[src/rtl/nh_lcd_line_feeder_pkg.sv]
// Shared definitions for the LCD line feeder: FSM states, last-marker position
// and ping-pong buffer select codes.
package nh_lcd_line_feeder_pkg;

    typedef enum logic [2:0] {
        ST_IDLE,
        ST_GET_FIFO,
        ST_WRITE,
        ST_RELEASE,
        ST_FRAME_DONE
    } state_t;

    localparam int unsigned LAST_BIT = 24;

    localparam logic [1:0] BUF_NONE = 2'b00;
    localparam logic [1:0] BUF_0    = 2'b01;
    localparam logic [1:0] BUF_1    = 2'b10;

endpackage

[src/rtl/nh_lcd_line_feeder_rgb565.sv]
// Combinational RGB565 -> RGB888 expansion; the low bits of each channel are
// filled by replicating its most significant bits.
module nh_lcd_rgb565_expand (
    input  logic [15:0] pix565_i,
    output logic [23:0] pix888_o
);

    logic [4:0] r5;
    logic [5:0] g6;
    logic [4:0] b5;

    assign r5 = pix565_i[15:11];
    assign g6 = pix565_i[10:5];
    assign b5 = pix565_i[4:0];

    assign pix888_o = {r5, r5[4:2], g6, g6[5:4], b5, b5[4:2]};

endmodule

[src/rtl/nh_lcd_line_feeder.sv]
// Streams source pixel words into ping-pong LCD line buffers, one line (or one
// buffer-full slice of a line) per buffer ownership, marking the last pixel of each line.
module nh_lcd_line_feeder
    import nh_lcd_line_feeder_pkg::*;
#(
    parameter int DATAS_WIDTH = LAST_BIT
) (
    input  logic                 clk,
    input  logic                 rst,
    input  logic                 i_enable,
    input  logic [31:0]          i_image_width,
    input  logic [31:0]          i_image_height,
    input  logic                 i_unpack_pixels,
    input  logic                 i_pix_valid,
    output logic                 o_pix_ready,
    input  logic [31:0]          i_pix_data,
    input  logic [1:0]           i_fifo_rdy,
    output logic [1:0]           o_fifo_act,
    output logic                 o_fifo_stb,
    input  logic [23:0]          i_fifo_size,
    output logic [DATAS_WIDTH:0] o_fifo_data,
    output logic                 o_frame_done,
    output logic                 o_busy
);

    state_t state_q, state_d;

    logic [1:0]           act_q, act_d;
    logic                 stb_q, stb_d;
    logic [DATAS_WIDTH:0] data_q, data_d;
    logic [31:0]          width_q, width_d;
    logic [31:0]          height_q, height_d;
    logic                 unpack_q, unpack_d;
    logic [31:0]          pixel_cnt_q, pixel_cnt_d;
    logic [31:0]          line_cnt_q, line_cnt_d;
    logic [23:0]          buf_cnt_q, buf_cnt_d;
    logic                 pend_q, pend_d;
    logic [15:0]          hi_q, hi_d;
    logic                 line_end_q, line_end_d;

    logic        start;
    logic        accept;
    logic        buf_full;
    logic        line_full;
    logic        pend_write;
    logic        is_last;
    logic [15:0] exp_src;
    logic [23:0] exp_pix;

    assign start      = i_enable && (i_image_width != '0) && (i_image_height != '0);
    assign buf_full   = (buf_cnt_q >= i_fifo_size);
    assign line_full  = (pixel_cnt_q >= width_q);
    assign pend_write = (state_q == ST_WRITE) && pend_q && !buf_full;
    assign accept     = o_pix_ready && i_pix_valid;
    assign is_last    = (pixel_cnt_q == width_q - 32'd1);

    // A pending upper half is expanded through the same converter as a fresh lower half.
    assign exp_src = pend_q ? hi_q : i_pix_data[15:0];

    nh_lcd_rgb565_expand u_expand (
        .pix565_i (exp_src),
        .pix888_o (exp_pix)
    );

    always_ff @(posedge clk) begin
        if (rst) begin
            state_q <= ST_IDLE;
        end else begin
            state_q <= state_d;
        end
    end

    always_comb begin
        state_d = state_q;
        case (state_q)
            ST_IDLE: begin
                if (start) begin
                    state_d = ST_GET_FIFO;
                end
            end
            ST_GET_FIFO: begin
                if (i_fifo_rdy != BUF_NONE) begin
                    state_d = ST_WRITE;
                end
            end
            ST_WRITE: begin
                if (line_full || buf_full) begin
                    state_d = ST_RELEASE;
                end
            end
            ST_RELEASE: begin
                if (!line_end_q || (line_cnt_q < height_q)) begin
                    state_d = ST_GET_FIFO;
                end else begin
                    state_d = ST_FRAME_DONE;
                end
            end
            ST_FRAME_DONE: begin
                state_d = ST_IDLE;
            end
            default: begin
                state_d = ST_IDLE;
            end
        endcase
    end

    always_comb begin
        o_busy       = (state_q != ST_IDLE);
        o_frame_done = (state_q == ST_FRAME_DONE);
        o_pix_ready  = (state_q == ST_WRITE) && !pend_q &&
                       (pixel_cnt_q < width_q) && (buf_cnt_q < i_fifo_size);
    end

    always_comb begin
        act_d       = act_q;
        stb_d       = 1'b0;
        data_d      = data_q;
        width_d     = width_q;
        height_d    = height_q;
        unpack_d    = unpack_q;
        pixel_cnt_d = pixel_cnt_q;
        line_cnt_d  = line_cnt_q;
        buf_cnt_d   = buf_cnt_q;
        pend_d      = pend_q;
        hi_d        = hi_q;
        line_end_d  = line_end_q;

        case (state_q)
            ST_IDLE: begin
                if (start) begin
                    width_d     = i_image_width;
                    height_d    = i_image_height;
                    unpack_d    = i_unpack_pixels;
                    pixel_cnt_d = '0;
                    line_cnt_d  = '0;
                end
            end
            ST_GET_FIFO: begin
                buf_cnt_d = '0;
                if (i_fifo_rdy[0]) begin
                    act_d = BUF_0;
                end else if (i_fifo_rdy[1]) begin
                    act_d = BUF_1;
                end
            end
            ST_WRITE: begin
                if (pend_write) begin
                    stb_d       = 1'b1;
                    data_d      = {is_last, exp_pix};
                    pixel_cnt_d = pixel_cnt_q + 32'd1;
                    buf_cnt_d   = buf_cnt_q + 24'd1;
                    pend_d      = 1'b0;
                end else if (accept) begin
                    stb_d       = 1'b1;
                    data_d      = {is_last, unpack_q ? exp_pix : i_pix_data[23:0]};
                    pixel_cnt_d = pixel_cnt_q + 32'd1;
                    buf_cnt_d   = buf_cnt_q + 24'd1;
                    // Upper half is only kept when it still belongs to this line.
                    if (unpack_q && (pixel_cnt_q + 32'd1 < width_q)) begin
                        pend_d = 1'b1;
                        hi_d   = i_pix_data[31:16];
                    end
                end else if (line_full || buf_full) begin
                    act_d      = BUF_NONE;
                    line_end_d = line_full;
                    if (line_full) begin
                        line_cnt_d  = line_cnt_q + 32'd1;
                        pixel_cnt_d = '0;
                    end
                end
            end
            ST_FRAME_DONE: begin
                line_cnt_d  = '0;
                pixel_cnt_d = '0;
            end
            default: begin
            end
        endcase
    end

    always_ff @(posedge clk) begin
        if (rst) begin
            act_q       <= '0;
            stb_q       <= 1'b0;
            data_q      <= '0;
            width_q     <= '0;
            height_q    <= '0;
            unpack_q    <= 1'b0;
            pixel_cnt_q <= '0;
            line_cnt_q  <= '0;
            buf_cnt_q   <= '0;
            pend_q      <= 1'b0;
            hi_q        <= '0;
            line_end_q  <= 1'b0;
        end else begin
            act_q       <= act_d;
            stb_q       <= stb_d;
            data_q      <= data_d;
            width_q     <= width_d;
            height_q    <= height_d;
            unpack_q    <= unpack_d;
            pixel_cnt_q <= pixel_cnt_d;
            line_cnt_q  <= line_cnt_d;
            buf_cnt_q   <= buf_cnt_d;
            pend_q      <= pend_d;
            hi_q        <= hi_d;
            line_end_q  <= line_end_d;
        end
    end

    assign o_fifo_act  = act_q;
    assign o_fifo_stb  = stb_q;
    assign o_fifo_data = data_q;

endmodule

[config.mk]
export PLATFORM = asap7
export DESIGN_NAME = nh_lcd_line_feeder
export DESIGN_NICKNAME = d
export VERILOG_FILES = /design/src/rtl/nh_lcd_line_feeder_pkg.sv /design/src/rtl/nh_lcd_line_feeder_rgb565.sv /design/src/rtl/nh_lcd_line_feeder.sv
export SDC_FILE = /design/constraint.sdc
export NUM_CORES = 1
export LEC_CHECK = 0
export ABC_AREA = 1
export BUFFER_PORTS_ARGS = -buffer_cell BUFx2_ASAP7_75t_R
export CAP_MARGIN = 20
export CORE_MARGIN = 2
export CORE_UTILIZATION = 30
export CORNER = TC
export CTS_CLUSTER_SIZE = 12
export DETAILED_ROUTE_END_ITERATION = 8
export GPL_TIMING_DRIVEN = 0
export PLACE_DENSITY = 0.49
export SYNTH_ARGS = -nofsm -noshare
export SYNTH_HDL_FRONTEND = slang
export SYNTH_SLANG_ARGS = --single-unit
[constraint.sdc]
# times in ps, capacitances in fF
create_clock -name clk -period 510 [get_ports clk]
set_input_delay 102 -clock clk [delete_from_list [all_inputs] [get_ports clk]]
set_output_delay 102 -clock clk [all_outputs]
set_load 1 [all_outputs]
### Word-level counts from Yosys, hierarchy flattened

Cells that the tools add are included.

| storage, ports and cells | value |
|---|---|
| flip-flop bits (word level) | 202 |
| input bits | 127 |
| output and inout bits | 31 |
| logic and storage cells | 109 |

| cells by class | value |
|---|---|
| add/sub/neg operators | 4 |
| $lt $le $gt $ge | 6 |
| equal/unequal tests | 15 |
| muxes and demuxes | 34 |
| bitwise gates (word level) | 3 |
| reduce and logical (&&, ||, !) cells | 34 |

Operator list:

| operator | number |
|---|---|
| 2-to-1 mux 32 bit | 9 |
| one-hot mux 32 bit (3 select lines) | 2 |
| less-than comparator 32 bit | 3 |
| 2-to-1 mux 24 bit | 3 |
| adder 32 x 1 -> 32 bit (second input constant) | 2 |
| nonzero test 32 bit | 2 |
| 2-to-1 mux 25 bit | 2 |
| one-hot mux 24 bit (2 select lines) | 1 |
| equality test 32 bit | 1 |
| >= comparator 32 bit | 1 |
| subtractor 32 x 1 -> 32 bit (second input constant) | 1 |
| adder 24 x 1 -> 24 bit (second input constant) | 1 |
| >= comparator 24 bit | 1 |
| less-than comparator 24 bit | 1 |
| 2-to-1 mux 16 bit | 1 |
| 2-to-1 mux 3 bit | 4 |
| != test 2 bit (second input constant) | 6 |
| one-hot mux 3 bit (4 select lines) | 1 |
| AND reduction 4 bit | 3 |
| 2-to-1 mux 2 bit | 5 |
| logical AND 1 bit | 9 |
| != test 4 bit (second input constant) | 2 |
| nonzero test 2 bit | 4 |
| equality test 3 x 2 -> 1 bit (second input constant) | 2 |
| other kinds (15) | 29 |

### Depth between registers and ports, before layout

Gate-level depths: netlist (run 1).

| logic depth | value |
|---|---|
| word-level depth | 8 |
| gate-level depth with buffers | 18 |
| mapped depth without buffers | 16 |

### By module

A second synthesis (run 1) with hierarchy kept.

| unflattened totals | value |
|---|---|
| cells, all modules | 2192 |
| area, all modules | 244.827 sq um |

By module, submodules not included:

| module | instances | cells each | area each (sq um) | sequential area each (sq um) |
|---|---|---|---|---|
| nh_lcd_line_feeder | 1 | 2168 | 243.078 | 58.903 |
| nh_lcd_rgb565_expand | 1 | 24 | 1.750 | 0.000 |

### Worst setup path after synthesis (run 1)

No wires, ideal clock.

| timing path | value |
|---|---|
| kind | input -> register |
| start | input port i_fifo_size[23] |
| end | register line_cnt_q[14] |
| setup time | 21.5 ps |
| arrival | 422.3 ps |
| data required time | 488.5 ps |
| path slack | 66.2 ps |
| stages on the path | 16 |
| buffers on the path | 2 |
| cell sequence | XNOR2x2 NOR2x1 NAND2x1 NOR2x1 NAND2x1 NOR2x1 NOR2x1 AND3x2 INVx1 OAI21x1 INVx3 BUFx4f NAND2x2 BUFx3 OAI21x1 AOI21x1 |

| between the ends | value |
|---|---|
| longest elaborated chain between the ends | 5 |
| elaborated cells on any way between the ends | 11 |
| those cells by class | order compare (2); eq/ne (3); reduce/logical (6) |

Ends and longest elaborated chain:

| item | line | text |
|---|---|---|
| from (decl) | nh_lcd_line_feeder.sv:20 | `input logic [23:0] i_fifo_size,` |
| >= comparator 24 bit / less-than comparator 24 bit (equally long branches) | nh_lcd_line_feeder.sv:51, nh_lcd_line_feeder.sv:111 |  |
| zero test 1 bit / logical AND 1 bit (equally long branches) | nh_lcd_line_feeder.sv:53, nh_lcd_line_feeder.sv:111 |  |
| logical AND 1 bit (on tied branches) | nh_lcd_line_feeder.sv:53, nh_lcd_line_feeder.sv:54 |  |
| != test 2 bit (no source line) | n/a |  |
| AND reduction 6 bit (no source line) * | n/a |  |
| to (signal assigned) | nh_lcd_line_feeder.sv:203 | `line_cnt_q <= line_cnt_d;` |
| to (decl) | nh_lcd_line_feeder.sv:35 | `logic [31:0] line_cnt_q, line_cnt_d;` |

Every way passes the cells marked *; elsewhere a longest branch is shown, timed or not.
A chain may end at the register's enable or synchronous reset.

### Final worst setup path (run 1)

| timing path | value |
|---|---|
| start | register pixel_cnt_q[7] |
| end | output port o_pix_ready |

| between the ends | value |
|---|---|
| longest elaborated chain between the ends | 3 |

Ends and longest elaborated chain:

| item | line | text |
|---|---|---|
| from (decl) | nh_lcd_line_feeder.sv:34 | `logic [31:0] pixel_cnt_q, pixel_cnt_d;` |
| from (signal assigned) | nh_lcd_line_feeder.sv:202 | `pixel_cnt_q <= pixel_cnt_d;` |
| less-than comparator 32 bit | nh_lcd_line_feeder.sv:111 | `(pixel_cnt_q < width_q) && (buf_cnt_q < i_fifo_size);` |
| logical AND 1 bit | nh_lcd_line_feeder.sv:110 | `o_pix_ready = (state_q == ST_WRITE) && !pend_q &&` |
| logical AND 1 bit | nh_lcd_line_feeder.sv:111 |  |
| to (decl) | nh_lcd_line_feeder.sv:15 | `output logic o_pix_ready,` |

No other way between the ends.

==> results of run 1 <==
-- stage by stage --
stage | hold slack, ps | setup TNS (ps) | instances | setup slack [ps]
after detailed placement | 58.2 | -1456 | 2508 | -24.4
final | 48.9 | 0 | 2546 | 13.2
after global routing | 44.1 | -12.7 | 2546 | -12.7
after global placement | 58.8 | -1340 | 2508 | -23.2
after floorplan | 56.5 | 0 | 2094 | 66.2
after CTS | 44.3 | 0 | 2540 | 0.214
-- cell type report --
type | count | area [µm²]
Multi-Input combinational cell | 1448 | 154
Timing Repair Buffer | 172 | 12.8
Inverter | 347 | 15.3
Clock buffer | 22 | 6.42
Buffer | 97 | 8.08
Fill cell | 3878 | 515
Tap cell | 258 | 7.52
Sequential cell | 202 | 59.0
-- path summary, 6_finish.rpt --
kind	start	to	depth (start not counted)
worst min register to register	o_fifo_data[3]	o_fifo_data[3]	1
worst max-delay path	pixel_cnt_q[7]	o_pix_ready	9
worst max register to register	pixel_cnt_q[0]	hi_q[12]	17
worst min-delay path	i_fifo_rdy[0]	o_fifo_act[1]	3
-- cell usage in the layout, fill, tap and decap left out, types with 2 or more instances in the layout --
cell and count:
AND5x1 8, INVx1 341, BUFx2 216, NOR3x1 28, DFFHQNx2 5, AO21x1 79, AOI21x1 138, OR3x1 37
XOR2x2 58, NAND3x1 28, XNOR2x1 7, OA21x2 57, OR4x1 8, BUFx3 44, OAI21x1 97, NAND2x2 13
BUFx6f 7, AND4x1 12, NAND2x1 355, BUFx16f 18, INVx2 5, AO32x1 2, NOR2x2 23, AO22x1 6
DFFHQNx1 197, XOR2x1 2, XNOR2x2 38, AND2x4 5, BUFx8 3, MAJx2 3, OA211x2 71, BUFx4f 3
NOR2x1 233, AOI22x1 9, AOI211x1 9, OR2x2 9, AND3x1 40, OAI22x1 5, AND2x2 63
-- cells in the mapped netlist, types with 3 or more instances --
master    count  share of area
AND2x2       63          0.023
AND2x4        5         0.0031
AND3x1       40          0.015
AND4x1       12         0.0052
AND5x1        8         0.0040
AO21x1       79          0.029
AO22x1        6         0.0033
AOI211x1      9         0.0067
AOI21x1     138          0.068
AOI22x1       9         0.0056
BUFx2        60          0.019
BUFx3        28          0.010
BUFx6f        7         0.0043
DFFHQNx1    202           0.25
INVx1       343          0.064
INVx2         3        0.00074
MAJx2         3         0.0017
NAND2x1     356           0.13
NAND2x2      12         0.0074
NAND3x1      28          0.019
NOR2x1      233          0.086
NOR2x2       23          0.014
NOR3x1       28          0.019
OA211x2      71          0.035
OA21x2       57          0.025
OAI21x1      97          0.048
OAI22x1       5         0.0031
OR2x2         9         0.0033
OR3x1        37          0.014
OR4x1         8         0.0035
XNOR2x1       7         0.0052
XNOR2x2      38          0.026
XOR2x2       58          0.039
-- routing by layer --
| layer | global-route usage | share of wire | vias up |
|---|---|---|---|
| M7 | 0 | 0 | - |
| M3 | 0.140 | 0.47 | 554 |
| M5 | 0.0190 | 0.044 | 0 |
| M4 | 0.0145 | 0.053 | 155 |
| M2 | 0.157 | 0.43 | 9172 |
| M1 | - | - | 7001 |
| M6 | 0 | 0 | 0 |
-- power groups by stage --
| stage | registers (mW) | clock network (mW) | logic, mW |
|---|---|---|---|
| finish | 0.561 | 0.450 | 0.548 |
| floorplan | 0.569 | 0 | 0.451 |
| CTS | 0.561 | 0.459 | 0.551 |
| global route | 0.562 | 0.475 | 0.578 |
| detailed placement | 0.574 | 0 | 0.547 |
| global placement | 0.574 | 0 | 0.544 |
-- registers in the layout, indices dropped and copies added, names as in the netlist --
| signal | flops |
|---|---|
| buf_cnt_q | 24 |
| height_q | 32 |
| hi_q | 16 |
| line_cnt_q | 32 |
| line_end_q | 1 |
| o_fifo_act | 2 |
| o_fifo_data | 25 |
| o_fifo_stb | 1 |
| pend_q | 1 |
| pixel_cnt_q | 32 |
| state_q | 3 |
| unpack_q | 1 |
| width_q | 32 |
-- what timing repair did --
action,in CTS,in global routing
pin swaps,2,2
endpoints found under the setup margin,1,68
setup buffers,10,6
resized for setup,6,2
-- tightest hold or removal path: stages --
cell    delay, ps
BUFx2          18
OA21x2         22
NOR2x1          8
-- cells by family after synthesis --
| kind of cell | count (synthesis) | share of synthesized area |
|---|---|---|
| AO/OA/AOI/OAI | 476 | 0.227 |
| adder cells (fa/ha/maj) | 3 | 0.00167 |
| AND/OR/NAND/NOR | 864 | 0.350 |
| XOR/XNOR | 105 | 0.0720 |
| buffers and inverters | 444 | 0.0990 |
| flip-flops | 202 | 0.250 |
==> flow_metrics.tcl, run 1 <==
set metrics [dict create \
    p_switching_mw 0.550 \
    synth-seq-cells 202 \
    drt-m2-wl_um 2550 \
    syn-cell-area_um2 236 \
    dp_hpwl_um 4880 \
    grt_first_pass_wirelength_um 9000 \
    grt_pass1_vias 16436 \
    finalSetupViolCount 0 \
    crit_buf_inv 2 \
    rsz0062_at_grt "true" \
    drive_gt1_frac 0.281 \
    io_pins 158 \
    seqPwrFrac 0.360 \
    p_int_mw 1.01 \
    cts_hold_buf 0 \
    timing_hold_violations_final 0 \
    setup.worst_path.class "reg -> out" \
    ctsHtreeMaxLevel 1 \
    fp-row-count 103 \
    path_max_fanout 6 \
    cap_violations 0 \
    async_flop_share 0 \
    drt_iter0_drc 306 \
    ys_seq_area_frac 0.250 \
    slowest_delay_ps 71 \
    p_sw_frac 0.353 \
    via_per_inst 6.63 \
    drt-wirelength-per-cell_um 2.33 \
    insertion_delay_ps 90 \
    cp.arrival_ps 395 \
    grt_usage 0.0683 \
    place_congestion 0.584 \
    crit_path_end_kind "primary output" \
    core_um2 778 \
    n_antenna_cell 0 \
    crit_chain "XNOR2x2, NAND2x1, NOR3x1, AOI21x1, OAI21x1, AOI21x1, NAND3x1, INVx1, BUFx2" \
    synth_nets 2221 \
    fin_area_um2 263 \
    startpoint_type "register" \
    fin_crit_sh 0.974 \
    drc_errors 0 \
    worst_slew_pin_slew_ps 115 \
    wl_um 5940 \
    hp-class "in -> reg" \
    p_leak_nw 235 \
    area_delta_synth_final_pct 11.4 \
    syn_inst 2094 \
    initial_core_util 0.303 \
    port_buffers 156 \
    powerDensity_nw_per_um2 5930 \
    place_area_um2 255 \
    p_comb_frac 0.351 \
    wl_m3_um 2810 \
    timing.critical_path.mode_cell "AOI21x1" \
    die_area_um2 1030 \
    ir_drop_mv 2.36 \
    clock_sinks 202 \
    cts_buffer_depth 3 \
    slowest_stage "DFFHQNx2" \
    fmax_mhz 2010 \
    final_util 0.338 \
    outcome "complete, no violations" \
    r2r_slack_ps 25 \
    power_frac_clock 0.289 \
    grt_max_degree 13 \
    cpLargestDelayFamily "flip-flops" \
    die_x_um 32.0 \
    detailedRoute.firstPassIterationCount 4 \
    yosysWarnings 1 \
    relSlewSlack 0.640 \
    ys.flop_type "DFFHQNx1" \
    cp.required_ps 408 \
    clkTransAtPathRegs_ps 12 \
    yosysUniqueCellTypes 42 \
    clock_skew_ps 9.30 \
    drv_slew 0 \
    power.total_mw 1.56 \
    avgSynthCellArea_um2 0.113 \
    overflow 0 \
    die_h_um 32.0 \
    vias 16882 \
    m4_length_um 314 \
    clock-root-buffer "BUFx8" \
    cts-buffers-inserted 20 \
    antenna_left 0 \
    tritoncts "done" \
    finalNetCount 2415 \
    fin_crit_ps 497 \
]
(Power assumes the default switching activity.)
==> inputs of run 2 (changes only) <==
CORE_MARGIN = 1   (was 2)
CTS_CLUSTER_DIAMETER = 20   (was default)
==> flow_metrics.tcl, run 2 (synthesis results as in run 1) <==
set metrics [dict create \
    outcome "complete, no violations" \
    setup.worst_path.class "reg -> out" \
    fp-row-count 103 \
    drt-m2-wl_um 2470 \
    finalSetupViolCount 0 \
    die_h_um 30.0 \
    cts_buffer_depth 3 \
    fmax_mhz 2030 \
    wl_m3_um 2830 \
    io_pins 158 \
    ir_drop_mv 2.99 \
    place_congestion 0.580 \
    tritoncts "done" \
    setup_ws_ps 16.6 \
    power.total_mw 1.56 \
    fin_hold_ws_ps 49.3 \
    grt_usage 0.0762 \
    clkTransAtPathRegs_ps 14 \
    fin_crit_sh 0.968 \
    antenna_left 0 \
    fill_cells 3898 \
    p_leak_nw 234 \
    rsz0062_at_grt "false" \
    cap_violations 0 \
    ctsHtreeMaxLevel 1 \
    clock_sinks 202 \
    initial_core_util 0.303 \
    crit_path_end_kind "primary output" \
    dp_slack_ps -28.0 \
    overflow 0 \
    die_area_um2 902 \
    powerDensity_nw_per_um2 5950 \
    setup_tns_ps 0 \
    detailedRoute.firstPassIterationCount 4 \
    wl_um 5780 \
    r2r_start "pixel_cnt_q[29]" \
    grt_max_degree 13 \
    grt_pass1_vias 16228 \
    r2r_cells 14 \
    drv_slew 0 \
    clock_skew_ps 9.89 \
    insertion_delay_ps 91 \
    drt-wirelength-per-cell_um 2.28 \
    vias 17136 \
    cp.arrival_ps 391 \
    drt_iter0_drc 263 \
    finalNetCount 2406 \
    worst_r2r_endpoint "line_cnt_q[14]" \
    area_delta_synth_final_pct 11.1 \
    path_max_fanout 5 \
    place_area_um2 255 \
    cp.required_ps 408 \
    crit_path_end "o_pix_ready" \
    core_um2 778 \
    drive_gt1_frac 0.278 \
    n_antenna_cell 0 \
    r2r_slack_ps 24 \
    startpoint_type "register" \
    timing_hold_violations_final 0 \
    relSlewSlack 0.657 \
    worst_slew_pin_slew_ps 110 \
    startpoint "pixel_cnt_q[29]" \
    grt_first_pass_wirelength_um 8730 \
    fin_crit_ps 493 \
    drc_errors 0 \
    dp_hpwl_um 4720 \
    port_buffers 156 \
    cts-buffers-inserted 20 \
    most-common-layout-cells "NAND2x1, INVx1, NOR2x1, BUFx2, DFFHQNx1" \
    fin_area_um2 262 \
    clock-root-buffer "BUFx8" \
    final_common_cell "NAND2x1" \
    die_x_um 30.0 \
    hp-class "in -> reg" \
    via_per_inst 6.75 \
    m4_length_um 304 \
]
## run 2: changes by cell type in the layout (fill, tap and decap cells not counted), sizes merged
cell,before,now
BUF,291,282
## run 2: metrics by stage
step           std cells  utilization
2_1_floorplan       2094            -
3_5_place_dp        2508        0.327
5_1_grt             2537        0.337
4_1_cts             2531        0.336
3_3_place_gp        2508        0.327
6_report            2537        0.337
## run 2: timing repair
| action | 4_1_cts | 5_1_grt |
|---|---|---|
| pin swaps | 1 | 1 |
| setup endpoints to repair | 9 | 37 |
| setup buffers | 1 | 6 |
| resized for setup | 0 | 7 |
| hold buffers | 0 | 0 |
## run 2: area by class of cell
type / instances / area (µm²) / share of cell area
Buffer: 97 / 8.08 / 0.0309
Multi-Input combinational cell: 1448 / 154 / 0.587
Tap cell: 258 / 7.52 / 0.0287
Timing Repair Buffer: 163 / 12.0 / 0.0458
Sequential cell: 202 / 59.0 / 0.225
Inverter: 347 / 15.3 / 0.0583
Clock buffer: 22 / 6.42 / 0.0245
## run 2: power by group
group | internal [mW] | switching (mW) | total, mW
Clock | 0.264 | 0.187 | 0.451
Combinational | 0.211 | 0.333 | 0.545
Sequential | 0.531 | 0.0304 | 0.562
## run 2: how the worst min path moves through the flow
stage	startpoint	to	slack [ps]	cells after the start
final	i_pix_data[26]	hi_q[10]	49	4
after global routing	i_pix_data[26]	hi_q[10]	44	4
after CTS	i_pix_data[26]	hi_q[10]	44	4
after detailed placement	o_fifo_data[11]	o_fifo_data[11]	60	1
after global placement	o_fifo_data[13]	o_fifo_data[13]	61	1
after floorplan	o_fifo_data[10]	o_fifo_data[10]	56	1
## run 2: worst max-delay path, stage by stage (launching register included)
cell	delay [ps]
DFFHQNx1	71
XNOR2x2	47
INVx1	16
NOR3x1	23
NAND2x1	27
NOR3x1	19
AOI21x1	27
NAND3x1	24
INVx1	20
BUFx2	23
## run 2: per-layer routing
| layer | global-route usage | vias to the layer above | part of all wire |
|---|---|---|---|
| M1 | - | 6981 | - |
| M2 | 0.180 | 9413 | 0.43 |
| M3 | 0.160 | 594 | 0.49 |
| M4 | 0.0149 | 144 | 0.053 |
| M5 | 0.0132 | 2 | 0.030 |
| M6 | 0 | 2 | 0 |
| M7 | 0 | - | 0.00035 |
==> inputs of run 3 (changes only) <==
GPL_TIMING_DRIVEN = 1   (was 0)
PLACE_DENSITY = 0.51   (was 0.49)
clock period = 440 ps   (was 510 ps; I/O delays follow)
==> flow_metrics.tcl, run 3 (synthesis results as in run 1) <==
set metrics [dict create \
    outcome "finished with violations" \
    violations "negative setup slack" \
    setup_ws_ps -29.4 \
    vias 17585 \
    place_inst 2586 \
    area_delta_synth_final_pct 20.8 \
    io_pins 158 \
    clock-root-buffer "BUFx8" \
    fin_hold_ws_ps 31.9 \
    drt-m2-wl_um 2350 \
    m4_length_um 278 \
    n_antenna_cell 0 \
    fin_crit_sh 1.07 \
    final_common_cell "INVx1" \
    clock_skew_ps 8.02 \
    relSlewSlack 0.451 \
    detailedRoute.firstPassIterationCount 4 \
    dp_slack_ps -11.7 \
    hp-class "in -> reg" \
    drive_gt1_frac 0.353 \
    dp_hpwl_um 4370 \
    place_area_um2 264 \
    cts_hold_buf 0 \
    wl_m3_um 2830 \
    wl_um 5640 \
    worst_slew_pin_slew_ps 176 \
    power_frac_clock 0.275 \
    powerDensity_nw_per_um2 6730 \
    crit_path_end "o_pix_ready" \
    ir_drop_mv 3.23 \
    seqPwrFrac 0.340 \
    cts-buffers-inserted 20 \
    timing_hold_violations_final 0 \
    most-common-layout-cells "INVx1, NAND2x1, NOR2x1, BUFx3, DFFHQNx1" \
    startpoint "pixel_cnt_q[13]" \
    drt_iter0_drc 238 \
    via_per_inst 6.53 \
    final_util 0.366 \
    path_max_fanout 5 \
    finalSetupViolCount 21 \
    clock_sinks 202 \
    drc_errors 0 \
    port_buffers 157 \
    tritoncts "done" \
    fill_cells 3967 \
    ctsHtreeMaxLevel 1 \
    r2r_cells 19 \
    p_comb_frac 0.386 \
    fmax_mhz 2130 \
    fin_area_um2 285 \
    die_h_um 30.0 \
    cp.arrival_ps 381 \
    r2r_slack_ps -11 \
    grt_first_pass_wirelength_um 8600 \
    drt-wirelength-per-cell_um 2.09 \
    p_switching_mw 0.674 \
    p_int_mw 1.24 \
    clkTransAtPathRegs_ps 13 \
    core_um2 778 \
    overflow 0 \
    grt_max_degree 53 \
    finalNetCount 2561 \
    grt_usage 0.0733 \
    crit_path_end_kind "primary output" \
    p_sw_frac 0.352 \
    setup.worst_path.class "reg -> out" \
    cts_buffer_depth 3 \
    p_leak_nw 283 \
    holdPathStages 3 \
    grt_pass1_vias 16860 \
    fin_crit_ps 469 \
    drv_slew 0 \
    rsz0062_at_grt "true" \
    worst_r2r_endpoint "hi_q[0]" \
    fin_cells 2692 \
    insertion_delay_ps 90 \
    initial_core_util 0.303 \
    fp-row-count 103 \
    antenna_left 0 \
    place_congestion 0.554 \
    startpoint_type "register" \
    cap_violations 0 \
    cp.required_ps 352 \
    r2r_start "pixel_cnt_q[1]" \
    die_area_um2 902 \
    die_x_um 30.0 \
]
[run 3: changes by cell type in the layout (fill, tap and decap cells not counted), sizes merged]
cell	before	now
BUF	282	437
[run 3: power groups by stage]
stage | clock [mW] | sequential (mW) | combinational [mW]
after floorplan | 0 | 0.660 | 0.522
after detailed placement | 0 | 0.666 | 0.661
final | 0.527 | 0.651 | 0.740
after global placement | 0 | 0.666 | 0.658
after global routing | 0.554 | 0.653 | 0.776
after CTS | 0.534 | 0.652 | 0.675
[run 3: stage by stage]
stage	setup TNS [ps]	power, mW
after floorplan	0	1.18
after global placement	-188	1.32
after detailed placement	-253	1.33
final	-152	1.92
after CTS	-44.4	1.86
after global routing	-1155	1.98
[run 3: worst min-delay path by stage]
stage	start	to	slack, ps
6_report	i_fifo_rdy[0]	o_fifo_act[1]	32
5_1_grt	i_fifo_rdy[0]	o_fifo_act[1]	29
4_1_cts	i_fifo_rdy[0]	o_fifo_act[1]	27
3_5_place_dp	o_fifo_data[11]	o_fifo_data[11]	59
3_3_place_gp	o_fifo_data[11]	o_fifo_data[11]	59
2_1_floorplan	o_fifo_data[10]	o_fifo_data[10]	56
[run 3: critical path: stages, from the launching register on]
cell      delay (ps)
DFFHQNx1          58
BUFx6f            26
XNOR2x1           31
NAND2x2           25
NOR2x2            17
AOI21x1           16
OAI21x1           18
AOI21x1           30
NAND3x1           19
BUFx3             24
INVx2              8
BUFx3             16
[run 3: what timing repair did]
action	CTS	global route
gates resized for setup	18	134
setup buffers	23	54
pin swaps	15	98
setup endpoints to repair	44	117
gates cloned	2	9
[run 3: cell type report]
class	count	area, µm²	share of cell area
tap	258	7.52	0.0264
inverter	347	15.5	0.0543
timing repair buffer	415	38.8	0.136
sequential	202	59.0	0.207
multi-input combinational	1448	158	0.553
clock buffer	22	6.42	0.0225
[run 3: layer usage]
layer | share of wire | global-route usage | vias to the layer above
M1 | - | - | 7292
M2 | 0.42 | 0.170 | 9598
M3 | 0.50 | 0.156 | 548
M4 | 0.049 | 0.0140 | 147
M5 | 0.032 | 0.0142 | 0
M6 | 0 | 0 | 0
M7 | 0 | 0 | -
